$ cat src/rtl/trng_pkg.sv
// Shared definitions for the TRNG block: controller state encoding and the
// default modulus for 256-bit generation.
package trng_pkg;

    typedef enum logic [2:0] {
        ST_IDLE,
        ST_WARMUP,
        ST_COLLECT,
        ST_CHECK,
        ST_FAIL
    } trng_state_e;

    localparam logic [255:0] TRNG_P_DEFAULT =
        256'hffffffff00000001000000000000000000000000ffffffffffffffffffffffff;

endpackage : trng_pkg

$ cat src/rtl/trng_rct.sv
// Repetition-count health test: flags a run of LIMIT identical consecutive
// samples in the same cycle as the offending sample.
module trng_rct #(
    parameter int SAMP_W = 16,
    parameter int LIMIT  = 4
) (
    input  logic              clk,
    input  logic              rst,
    input  logic              clr_i,
    input  logic              valid_i,
    input  logic [SAMP_W-1:0] sample_i,
    output logic              fail_o
);

    localparam int RW = $clog2(LIMIT + 1);

    logic [SAMP_W-1:0] prev_q;
    logic [RW-1:0]     run_q, run_d;

    // NOTE: every signal assigned here gets a default first, otherwise the
    // untaken branches would infer latches.
    always_comb begin
        run_d  = run_q;
        fail_o = 1'b0;
        if (clr_i) begin
            run_d = '0;
        end else if (valid_i) begin
            // run_q == 0 means no sample seen since the last start
            if (run_q != '0 && sample_i == prev_q) begin
                run_d = (run_q == RW'(LIMIT)) ? run_q : run_q + RW'(1);
            end else begin
                run_d = RW'(1);
            end
            fail_o = (run_d == RW'(LIMIT));
        end
    end

    // NOTE: sequential state uses non-blocking assignments so every flop
    // samples the pre-edge values regardless of statement order.
    always_ff @(posedge clk) begin
        if (rst) begin
            run_q  <= '0;
            prev_q <= '0;
        end else begin
            run_q <= run_d;
            if (valid_i) prev_q <= sample_i;
        end
    end

endmodule : trng_rct

$ cat src/rtl/trng_gen.sv
// Rejection-sampling TRNG: warm-up discard, repetition-count health test,
// value < P enforcement and a word-addressed result memory for the bus.
module trng_gen
    import trng_pkg::*;
#(
    parameter int               OUT_W     = 256,
    parameter int               SAMP_W    = 16,
    parameter int               WORD_W    = 32,
    parameter logic [OUT_W-1:0] P         = OUT_W'(TRNG_P_DEFAULT),
    parameter int               DISCARD   = 4,
    parameter int               RCT_LIMIT = 4,
    parameter int               MAX_RETRY = 15,
    localparam int              NSAMP     = OUT_W / SAMP_W,
    localparam int              WORDS     = OUT_W / WORD_W,
    localparam int              AW        = (WORDS > 2) ? $clog2(WORDS) : 1
) (
    input  logic              clk,
    input  logic              rst,
    input  logic              en,
    input  logic [SAMP_W-1:0] samp_in,
    input  logic              samp_valid,
    output logic              samp_en,
    input  logic              rd_en,
    input  logic [AW-1:0]     addr,
    output logic [WORD_W-1:0] out,
    output logic              rdy,
    output logic              health_fail,
    input  logic              fail_clr,
    output logic [7:0]        reject_cnt
);

    localparam int CMAX = (DISCARD > NSAMP) ? DISCARD : NSAMP;
    localparam int CW   = $clog2(CMAX + 1);
    localparam int RTW  = $clog2(MAX_RETRY + 2);
    localparam logic [AW:0] WORDS_A = (AW + 1)'(WORDS);

    trng_state_e       state_q, state_d;
    logic [CW-1:0]     cnt_q, cnt_d, cnt_inc;
    logic [RTW-1:0]    retry_q, retry_d;
    logic [OUT_W-1:0]  shreg_q, shreg_d;
    logic [7:0]        rej_q, rej_d;
    logic              hf_q, hf_d;
    logic              rdy_q, samp_en_q;
    logic [WORD_W-1:0] out_q, rd_word;
    logic [WORD_W-1:0] mem_q [WORDS];
    logic              sampling, start, commit, rct_fail;

    assign sampling = (state_q == ST_WARMUP) || (state_q == ST_COLLECT);
    assign start    = (state_q == ST_IDLE) && en && !hf_q;
    assign cnt_inc  = cnt_q + CW'(1);

    trng_rct #(
        .SAMP_W (SAMP_W),
        .LIMIT  (RCT_LIMIT)
    ) u_rct (
        .clk      (clk),
        .rst      (rst),
        .clr_i    (start),
        .valid_i  (samp_valid && sampling),
        .sample_i (samp_in),
        .fail_o   (rct_fail)
    );

    always_comb begin
        state_d = state_q;
        cnt_d   = cnt_q;
        retry_d = retry_q;
        shreg_d = shreg_q;
        rej_d   = rej_q;
        hf_d    = hf_q;
        commit  = 1'b0;
        case (state_q)
            ST_IDLE: begin
                if (start) begin
                    cnt_d   = '0;
                    retry_d = '0;
                    state_d = (DISCARD == 0) ? ST_COLLECT : ST_WARMUP;
                end
            end
            ST_WARMUP: begin
                if (samp_valid) begin
                    if (cnt_inc == CW'(DISCARD)) begin
                        cnt_d   = '0;
                        state_d = ST_COLLECT;
                    end else begin
                        cnt_d = cnt_inc;
                    end
                end
            end
            ST_COLLECT: begin
                if (samp_valid) begin
                    // first sample of a value ends up in the MSBs
                    shreg_d = {shreg_q[OUT_W-SAMP_W-1:0], samp_in};
                    if (cnt_inc == CW'(NSAMP)) begin
                        cnt_d   = '0;
                        state_d = ST_CHECK;
                    end else begin
                        cnt_d = cnt_inc;
                    end
                end
            end
            ST_CHECK: begin
                if (shreg_q < P) begin
                    commit  = 1'b1;
                    state_d = ST_IDLE;
                end else begin
                    if (rej_q != 8'hff) rej_d = rej_q + 8'd1;
                    retry_d = retry_q + RTW'(1);
                    state_d = (retry_d > RTW'(MAX_RETRY)) ? ST_FAIL : ST_COLLECT;
                end
            end
            ST_FAIL: begin
                if (fail_clr) begin
                    state_d = ST_IDLE;
                    hf_d    = 1'b0;
                end else begin
                    hf_d = 1'b1;
                end
            end
            default: state_d = ST_IDLE;
        endcase
        if (rct_fail) state_d = ST_FAIL;
    end

    always_comb begin
        rd_word = '0;
        if ({1'b0, addr} < WORDS_A) rd_word = mem_q[addr];
    end

    always_ff @(posedge clk) begin
        if (rst) begin
            state_q   <= ST_IDLE;
            cnt_q     <= '0;
            retry_q   <= '0;
            shreg_q   <= '0;
            rej_q     <= '0;
            hf_q      <= 1'b0;
            rdy_q     <= 1'b1;
            samp_en_q <= 1'b0;
            out_q     <= '0;
            // NOTE: the result memory is reset word by word because a reset
            // must leave no trace of a previously generated secret.
            for (int i = 0; i < WORDS; i++) mem_q[i] <= '0;
        end else begin
            state_q   <= state_d;
            cnt_q     <= cnt_d;
            retry_q   <= retry_d;
            shreg_q   <= shreg_d;
            rej_q     <= rej_d;
            hf_q      <= hf_d;
            rdy_q     <= (state_d == ST_IDLE);
            samp_en_q <= (state_d == ST_WARMUP) || (state_d == ST_COLLECT);
            if (commit) begin
                for (int i = 0; i < WORDS; i++) mem_q[i] <= shreg_q[i*WORD_W +: WORD_W];
            end
            if (rd_en && rdy_q) out_q <= rd_word;
        end
    end

    assign samp_en     = samp_en_q;
    assign rdy         = rdy_q;
    assign health_fail = hf_q;
    assign reject_cnt  = rej_q;
    assign out         = out_q;

endmodule : trng_gen
$ cat config.mk
export PLATFORM = ihp-sg13g2
export DESIGN_NAME = trng_gen
export DESIGN_NICKNAME = d
export VERILOG_FILES = /design/src/rtl/trng_pkg.sv /design/src/rtl/trng_rct.sv /design/src/rtl/trng_gen.sv
export SDC_FILE = /design/constraint.sdc
export NUM_CORES = 1
export LEC_CHECK = 0
export ABC_AREA = 1
export BUFFER_PORTS_ARGS = -buffer_cell sg13g2_buf_2
export CAP_MARGIN = 20
export CORE_UTILIZATION = 39
export CTS_CLUSTER_SIZE = 4
export DETAILED_ROUTE_END_ITERATION = 12
export GPL_TIMING_DRIVEN = 1
export PLACE_DENSITY = 0.62
export SYNTH_ARGS = -nofsm -noshare
export SYNTH_HDL_FRONTEND = slang
export SYNTH_SLANG_ARGS = --single-unit
$ cat constraint.sdc
create_clock -name clk -period 1.9 [get_ports clk]
set_clock_uncertainty 0.2 [all_clocks]
set_input_delay 0.285 -clock clk [delete_from_list [all_inputs] [get_ports clk]]
set_output_delay 0.285 -clock clk [all_outputs]
set_load 0.02 [all_outputs]
* After elaboration in Yosys (flattened, before gate mapping)
Memories as Yosys holds them, arrays and structs flattened. A register that Yosys moved wholly into a read port is not among the register bits. Index checks and enable logic that the tools add are counted.
Operators by class: $add $sub $neg 4, mux-type cells 40, bitwise operators 9, reduce and logical (&&, ||, !) cells 18, magnitude comparators 2, equal/unequal tests 16
Operators with widths (number):
- < comparator 256 bit (second input constant) | 1
- 2-to-1 mux 32 bit | 8
- 2-to-1 mux 3 bit | 13
- 2-to-1 mux 5 bit | 6
- == test 16 bit | 1
- case mux 3 bit (5 select lines) | 1
- case mux 5 bit (3 select lines) | 1
- adder 5 x 1 -> 5 bit (second input constant) | 2
- 2-to-1 mux 1 bit | 10
- case mux 5 bit (2 select lines) | 1
- == test 3 x 2 -> 1 bit (second input constant) | 3
- == test 3 bit (second input constant) | 3
- adder 8 x 1 -> 8 bit (second input constant) | 1
- != test 2 bit (second input constant) | 4
- != test 8 bit (second input constant) | 1
- bitwise OR 1 bit | 8
- == test 3 x 1 -> 1 bit (second input constant) | 2
- zero test 3 bit | 2
- AND reduction 3 bit | 2
- nonzero test 3 bit | 2
- == test 5 x 3 -> 1 bit (second input constant) | 1
- == test 5 bit (second input constant) | 1
- > comparator 5 x 4 -> 1 bit (second input constant) | 1
- logical AND 1 bit | 5
- other kinds (8) | 9
Word-level totals: bits in writable memories 256, output and inout port bits 43, memories kept 1, register bits 299
Memory list:
- mem_q | words 8, width 32, read ports 1, clocked after Yosys merged registers in 1, wr ports 8, RTL line trng_gen.sv:45 | logic [WORD_W-1:0] mem_q [WORDS];

* Depth between registers and ports, before layout
Gate-level depths: netlist of run 1.
word-level depth 11, gate-level depth with buffers 18, mapped depth without buffers 16

* Cells and area by module
Synthesis of run 1 repeated with hierarchy kept, for this count alone.
Unflattened totals: cell total of the unflattened synthesis 3113, area total of the unflattened synthesis 52450.7 um^2
By module, submodules not included:
- trng_gen | cells each 2988, area an instance 50536.5 um^2, instances 1
- trng_rct | cells each 125, area an instance 1914.2 um^2, instances 1

* Least setup slack after synthesis of run 1
No wires, ideal clock.
kind flip-flop to flip-flop, start reg shreg_q[181], end mem mem_q[3][16], setup time 128 ps, required time 1572 ps, slack 317 ps, cell stages (with the launch flop) 19, buffers on the path 3, arrival time 1255 ps, period minus slack after synthesis 1583 ps, cells stage by stage dfrbpq_1 -> nor2_2 -> nand2_2 -> nor2_2 -> nand2_2 -> nor2_2 -> nand2_2 -> nor2b_2 -> nand2_2 -> nand2_2 -> nand2_2 -> nand2_2 -> nand2_2 -> nor2_2 -> buf_8 -> buf_16 -> buf_16 -> nand2_2 -> o21ai_1
RTL lines:
- start, declared | RTL line trng_gen.sv:40 | logic [OUT_W-1:0] shreg_q, shreg_d;
- start signal, assigned | RTL line trng_gen.sv:148 | shreg_q <= shreg_d;
- end, declared | RTL line trng_gen.sv:45

==> flow_summary_export.csv, run 1 <==
group,metric,value,unit
grt,grt_max_degree,17,
flow_run,drv_cap,0,
sta,period_share,113,%
synthesis,yosysWarnings,1,
sta,tns,-38.62,ns
drt,routedLengthmetal2,60500,um
setup_path,cpMostUsedCell,"nand2_2",
sta,drv_fanout,1,
drt,drc,0,
sta,drv_slew,0,
sta,rsz0062_at_grt,"true",
synthesis,synth_commonest_cells,"698 x o21ai_1, 587 x dfrbpq_1, 450 x a21oi_1",
cts,cts_inserted_buffers,196,
setup_path,r2r_cells,18,
grt,grt_pass1_wl,175000,um
grt,antenna_found_initial,0,
finish,fin_nets,4510,
setup_path,cp_cell_sequence,"nand2_2 -> nor3_2 -> buf_2 -> nand3_1 -> nor2_2 -> nand2_2 -> nand2_2 -> nand2_2 -> nand2_2 -> nand2_2 -> nand2_2 -> buf_1 -> nand2_2 -> buf_16 -> buf_16 -> buf_16 -> buf_8 -> o21ai_1",
setup_path,crit_path_end_kind,"flip-flop",
pwr,p_comb_share,3.2,%
finish,fin_area,72500,um^2
setup_path,crit_start,"shreg_q[91]$_SDFFE_PP0P_",
sta,hold_violations,0,
placement,gp_congestion,0.474,
outcome,failed_checks,"max-fanout violations, negative setup slack",
pwr,p_seq_share,42.7,%
die,chipWidth,399,um
pwr,cellPowerDensity,546,nW/um^2
sta,setup_viol,257,
die,tap_cells,0,
synthesis,synth.most_common_cell,"o21ai_1",
synthesis,syn_area,51600,um^2
sta,layout_min_cycle_time,2.14,ns
drt,ant_nets,0,
die,num_rows,95,
cts,cts_tree,"built",
pwr,ir_drop,9.38,mV
synthesis,synth_top_area_share,55.8,%
placement,port_buffers,67,
drt,vias_per_cell,5.34,
drt,vias,24000,
placement,dpl.cell_count,4240,
cts,clk_latency,0.40,ns
drt,first_pass_iters,5,
placement,placed_area,60500,um^2
drt,routed_wirelength,118000,um
cts,clk_pin_slew,0.02,ns
synthesis,ys_seq_area_share,55.8,%
cts,clock_sinks,587,
setup_path,crit_path_max_fanout,8,
drt,metal4_length,2720,um
grt,grt_pass1_vias,24600,
cts,ctsHtreeMaxLevel,5,
synthesis,ys_ff_latch,587,
placement,dp_hpwl,91400,um
grt,grt_overflow,0,
die,io_pins,68,
setup_path,cp-endpoint,"mem_q[2][31]$_SDFFCE_PN0P_",
die,die_area,159000,um^2
setup_path,path_class,"flip-flop to flip-flop",
die,die_height,399,um
setup_path,r2r_slack,-0.24,ns
synthesis,yosysUniqueCellTypes,29,
pwr,p_switching,6.32,mW
sta,slew_headroom,86.3,%
pwr,p_int,33.3,mW
setup_path,rr_endpoint,"mem_q[2][31]$_SDFFCE_PN0P_",
pwr,clkPwrFrac,54.1,%
drt,drtIter0Drc,1384,
setup_path,cp.arrival,2.20,ns
setup_path,max_stage_delay,0.23,ns
finish,fillers,6861,
cts,cts_root_buf,"buf_16",
pwr,total_power,39.6,mW
synthesis,yosysTopAreaCell,"dfrbpq_1",
finish,antennaDiodeCount,0,
synthesis,synth.area.top_cells,"dfrbpq_1 56%, o21ai_1 12%, a21oi_1 7.9%",
setup_path,start_kind,"flip-flop",
drt,dr_wl_metal3,55200,um
grt,grt_use_total,9.59,%
finish,drive_gt1_share,20.0,%
sta,max_freq,0.468,GHz
die,initial_core_util,39.5,%
drt,wire_per_inst,26.3,um
finish,synthToLayoutAreaGrowth,40.6,%
setup_path,cp_slowest_cell,"nand3_1",
finish,fin_cells,4497,
die,core_area,130000,um^2
synthesis,avgSynthCellArea,16.7,um^2
synthesis,synthCells,3097,
worst_hold_path,min_path_type,"flip-flop to flip-flop",
pwr,switching_share,15.9,%
synthesis,synthFlopType,"dfrbpq_1",
setup_path,required,1.96,ns
finish,final_util,55.6,%
pwr,p_leak,4240,nW
sta,finalWorstSetupSlack,-0.239,ns
setup_path,timing.rr.start,"shreg_q[91]$_SDFFE_PP0P_",
outcome,status,"complete, but fails checks",
sta,tightest_slew,0.343,ns
cts,clk_path_buf_depth,4,
[how the worst min path moves through the flow]
stage,start,to,slack [ns],cells past startpoint
after floorplan,cnt_q[2]$_SDFFE_PP0P_,cnt_q[2]$_SDFFE_PP0P_,0.06,2
after global placement,shreg_q[193]$_SDFFE_PP0P_,mem_q[6][1]$_SDFFCE_PP0P_,0.08,2
after detailed placement,cnt_q[2]$_SDFFE_PP0P_,cnt_q[2]$_SDFFE_PP0P_,0.08,2
after CTS,rst,shreg_q[33]$_SDFFE_PP0P_,0.04,5
after global routing,rst,mem_q[4][15]$_SDFFCE_PN0P_,0.08,6
final,cnt_q[2]$_SDFFE_PP0P_,cnt_q[2]$_SDFFE_PP0P_,0.09,2
[logic make-up after synthesis]
kind of cell	count (synthesis)	share of synthesized area [%]
other	1	0.0141
buffers and inverters	656	10.8
AND/OR/NAND/NOR	680	12.5
XOR/XNOR	24	0.675
flip-flops	587	55.8
AO/OA/AOI/OAI	1149	20.2
[power by group through the flow]
stage,Clock [mW],Sequential (mW),Combinational (mW)
floorplan,0,17.1,0.585
global placement,0,17.0,1.10
detailed placement,0,17.0,1.11
CTS,21.5,16.9,1.22
global route,22.1,16.9,1.38
finish,21.4,16.9,1.26
[critical path, delay by kind of cell (launching register included)]
family	cells	cell delay (ns)
flip-flops	1	0.18
AND/OR/NAND/NOR	11	0.95
AO/OA/AOI/OAI	1	0.10
buffers and inverters	6	0.56
[per-layer routing]
metal / part of all wire (%) / global-route usage, % / vias to the layer above
Metal1: - / - / 12900
Metal2: 51 / 22.3 / 10700
Metal3: 47 / 16.5 / 417
Metal4: 2.3 / 0.124 / 2
Metal5: 0.0068 / 0 / -
[final cells by class]
cell class / instances / area [um^2] / share of cell area [%]
repair buffers: 824 / 10300 / 14.1
clock buffers: 209 / 9480 / 13.1
flip-flops and latches: 587 / 28800 / 39.7
inverters: 436 / 2390 / 3.30
tie cells: 587 / 4260 / 5.87
clock inverters: 1 / 5.44 / 0.00750
multi-input cells: 1853 / 17400 / 23.9
[stage by stage]
stage / worst slack (ns) / hold slack, ns
finish: -0.239 / 0.0854
global route: -0.355 / 0.0820
CTS: -0.192 / 0.0446
detailed placement: -0.401 / 0.0816
global placement: -0.175 / 0.0769
floorplan: 0.317 / 0.0644
[cell usage in the layout (no fill, tap or decap)]
master / synthesis / final
inv_2: 10 / 11
o21ai_1: 698 / 698
nand2b_1: 8 / 7
nor2_1: 64 / 58
buf_4: 2 / 28
nand3b_1: 1 / 1
xnor2_1: 5 / 5
buf_1: 138 / 495
nand2b_2: 0 / 1
dfrbpq_2: 0 / 12
nand2_1: 154 / 136
a22oi_1: 1 / 1
a21oi_2: 0 / 1
nor4_1: 17 / 16
inv_1: 426 / 426
nor2b_2: 1 / 1
nor3_1: 17 / 13
xor2_1: 19 / 19
buf_16: 30 / 269
nor2_2: 54 / 60
nand4_1: 7 / 7
nand2_2: 267 / 285
tiehi: 1 / 587
a21oi_1: 450 / 449
nor4_2: 0 / 1
nor3_2: 4 / 8
buf_2: 26 / 138
nor2b_1: 7 / 7
and4_1: 2 / 2
dlygate4sd3_1: 0 / 20
dfrbpq_1: 587 / 575
nand3_1: 76 / 76
buf_8: 24 / 83
and3_1: 1 / 1
[sequential cells by signal, indices dropped and copies added (netlist names)]
signal        count
cnt_q             5
mem_q           256
rdy               1
retry_q           5
samp_en           1
reject_cnt        8
u_rct.run_q       3
state_q           3
u_rct.prev_q     16
shreg_q         256
out              32
health_fail       1
[timing repair]
| action | in CTS | in global routing |
|---|---|---|
| endpoints found under the hold margin | 46 | 0 |
| setup buffers | 33 | 17 |
| pin swaps | 8 | 16 |
| hold buffers | 20 | 0 |
| setup endpoints to repair | 262 | 276 |
| gates resized for setup | 114 | 60 |
Note: power is estimated with default switching activity, not from simulation.
==> inputs of run 2 (changes only) <==
ABC_AREA = not set   (was 1)
==> flow_summary_export.csv, run 2 <==
group,metric,value,unit
grt,grt_use_total,10.5,%
worst_hold_path,whs_endpoint,"shreg_q[111]$_SDFFE_PP0P_",
synthesis,synth_commonest_cells,"595 x nand2_1, 587 x dfrbpq_1, 346 x a21oi_1",
sta,tns,-55.34,ns
setup_path,cp.arrival,2.24,ns
die,die_area,156000,um^2
synthesis,yosysTopAreaCell,"dfrbpq_1",
setup_path,cp_slowest_cell,"nand4_1",
setup_path,start_kind,"flip-flop",
setup_path,crit_path_end_kind,"flip-flop",
drt,vias_per_cell,5.62,
sta,layout_min_cycle_time,2.18,ns
placement,port_buffers,67,
cts,cts_inserted_buffers,196,
setup_path,crit_path_max_fanout,8,
finish,antennaDiodeCount,0,
cts,ctsHtreeMaxLevel,5,
cts,clk_path_buf_depth,4,
placement,gp_congestion,0.478,
finish,synthToLayoutAreaGrowth,39.5,%
sta,drv_slew,0,
synthesis,yosysWarnings,1,
setup_path,cp_cell_sequence,"nand4_1 -> nor4_2 -> and4_1 -> nand3_1 -> buf_4 -> a221oi_1 -> o21ai_1 -> buf_2 -> buf_8 -> buf_16 -> buf_16 -> o21ai_1",
finish,drive_gt1_share,12.5,%
cts,clk_latency,0.41,ns
setup_path,r2r_cells,12,
pwr,total_power,39.1,mW
finish,fin_area,70500,um^2
sta,max_freq,0.460,GHz
setup_path,path_class,"flip-flop to flip-flop",
placement,dp_hpwl,98800,um
setup_path,r2r_slack,-0.28,ns
synthesis,ys_ff_latch,587,
outcome,failed_checks,"max-fanout violations, negative setup slack",
drt,drc,0,
pwr,ir_drop,18.1,mV
synthesis,syn_area,50500,um^2
die,io_pins,68,
worst_hold_path,worstHoldPathCells,4,
setup_path,max_stage_delay,0.27,ns
flow_run,drv_cap,0,
synthesis,yosysUniqueCellTypes,34,
die,initial_core_util,39.5,%
grt,grt_pass1_vias,24400,
cts,cts_root_buf,"buf_16",
grt,grt_overflow,0,
finish,fin_nets,4269,
finish,fillers,6763,
outcome,status,"complete, but fails checks",
grt,grt_pass1_wl,185000,um
setup_path,rr_endpoint,"mem_q[4][5]$_SDFFCE_PN0P_",
die,die_height,395,um
drt,drtIter0Drc,1455,
drt,wire_per_inst,29.7,um
sta,setup_viol,273,
cts,clock_sinks,587,
finish,mostFrequentLayoutCell,"nand2_1",
worst_hold_path,min_path_type,"primary input to flip-flop",
finish,final_util,55.2,%
placement,placed_area,59400,um^2
drt,vias,23900,
pwr,cellPowerDensity,555,nW/um^2
synthesis,synthCells,2899,
synthesis,synth.area.top_cells,"dfrbpq_1 57%, nand2_1 8.5%, a21oi_1 6.2%",
synthesis,synth.most_common_cell,"nand2_1",
drt,ant_nets,0,
drt,routed_wirelength,127000,um
setup_path,required,1.96,ns
sta,tightest_slew,0.310,ns
sta,period_share,114,%
synthesis,synth_top_area_share,56.9,%
synthesis,ys_seq_area_share,56.9,%
die,num_rows,94,
cts,cts_tree,"built",
finish,layout_common_cells,"595 x nand2_1, 587 x tiehi, 586 x dfrbpq_1",
drt,first_pass_iters,5,
sta,hold_violations,0,
worst_hold_path,hold_start,"rst",
cts,clk_pin_slew,0.02,ns
sta,drv_fanout,1,
die,chipWidth,395,um
die,core_area,128000,um^2
grt,grt_max_degree,17,
sta,slew_headroom,87.6,%
die,tap_cells,0,
pwr,p_leak,4110,nW
setup_path,timing.rr.start,"shreg_q[60]$_SDFFE_PP0P_",
sta,finalWorstSetupSlack,-0.275,ns
synthesis,avgSynthCellArea,17.4,um^2
synthesis,synthFlopType,"dfrbpq_1",
grt,antenna_found_initial,0,
sta,rsz0062_at_grt,"true",
run 2: per-stage QoR:
stage	setup WS, ns	hold WS [ns]	std cells
detailed placement	-0.412	0.0888	4009
CTS	-0.239	0.0346	4253
global route	-0.409	0.0220	4256
floorplan	0.132	0.0758	3485
global placement	-0.267	0.0866	4005
finish	-0.275	0.0801	4256
run 2: worst max-delay path by stage:
stage                     slack (ns)                    endpoint                 startpoint
final                          -0.28   mem_q[4][5]$_SDFFCE_PN0P_   shreg_q[60]$_SDFFE_PP0P_
after global routing           -0.41   mem_q[4][5]$_SDFFCE_PN0P_   shreg_q[60]$_SDFFE_PP0P_
after CTS                      -0.24  mem_q[4][12]$_SDFFCE_PN0P_    shreg_q[0]$_SDFFE_PP0P_
after detailed placement       -0.41   mem_q[3][8]$_SDFFCE_PN0P_  shreg_q[190]$_SDFFE_PP0P_
after global placement         -0.27  mem_q[7][25]$_SDFFCE_PP0P_  shreg_q[190]$_SDFFE_PP0P_
after floorplan                 0.13   mem_q[0][0]$_SDFFCE_PN0P_   shreg_q[30]$_SDFFE_PP0P_
run 2: layout make-up:
cell class,count,area [um^2],area share [%]
tie,587,4260,6.04
multi-input combinational,1809,17800,25.2
timing repair buffer,798,8750,12.4
clock buffer,209,9480,13.4
clock inverter,1,5.44,0.00772
sequential,587,28800,40.8
inverter,265,1440,2.05
run 2: kinds of logic after synthesis:
family	after synthesis	synth area share (%)
AO/OA/AOI/OAI	623	11.2
XOR/XNOR	20	0.575
buffers and inverters	502	8.25
flip-flops	587	56.9
multiplexers	70	5.04
other	1	0.0144
AND/OR/NAND/NOR	1096	18.0
run 2: repair_timing:
item | in CTS | in global routing
endpoints found under the hold margin | 42 | 0
setup buffers | 25 | 9
hold buffers | 20 | 0
endpoints found under the setup margin | 273 | 274
resized for setup | 67 | 50
pin swaps | 26 | 27
run 2: metal layers:
| metal | wire, um | vias to the layer above | track usage, % | part of all wire [%] |
|---|---|---|---|---|
| Metal3 | 59300 | 482 | 17.9 | 47 |
| Metal1 | - | 12500 | - | - |
| Metal2 | 63600 | 10900 | 24.5 | 50 |
| Metal5 | 44 | - | 0 | 0.035 |
| Metal4 | 3600 | 6 | 0.199 | 2.8 |
run 2: worst max-delay path, delay by kind of cell (launching register included):
| kind | cells | cell delay, ns |
|---|---|---|
| AO/OA/AOI/OAI | 3 | 0.44 |
| flip-flops | 1 | 0.18 |
| buffers and inverters | 5 | 0.48 |
| AND/OR/NAND/NOR | 4 | 0.73 |
run 2: power by group:
group / total [mW] / internal (mW) / switching [mW]
clock: 21.5 / 15.9 / 5.55
sequential: 16.8 / 16.8 / 0.00920
combinational: 0.842 / 0.382 / 0.459
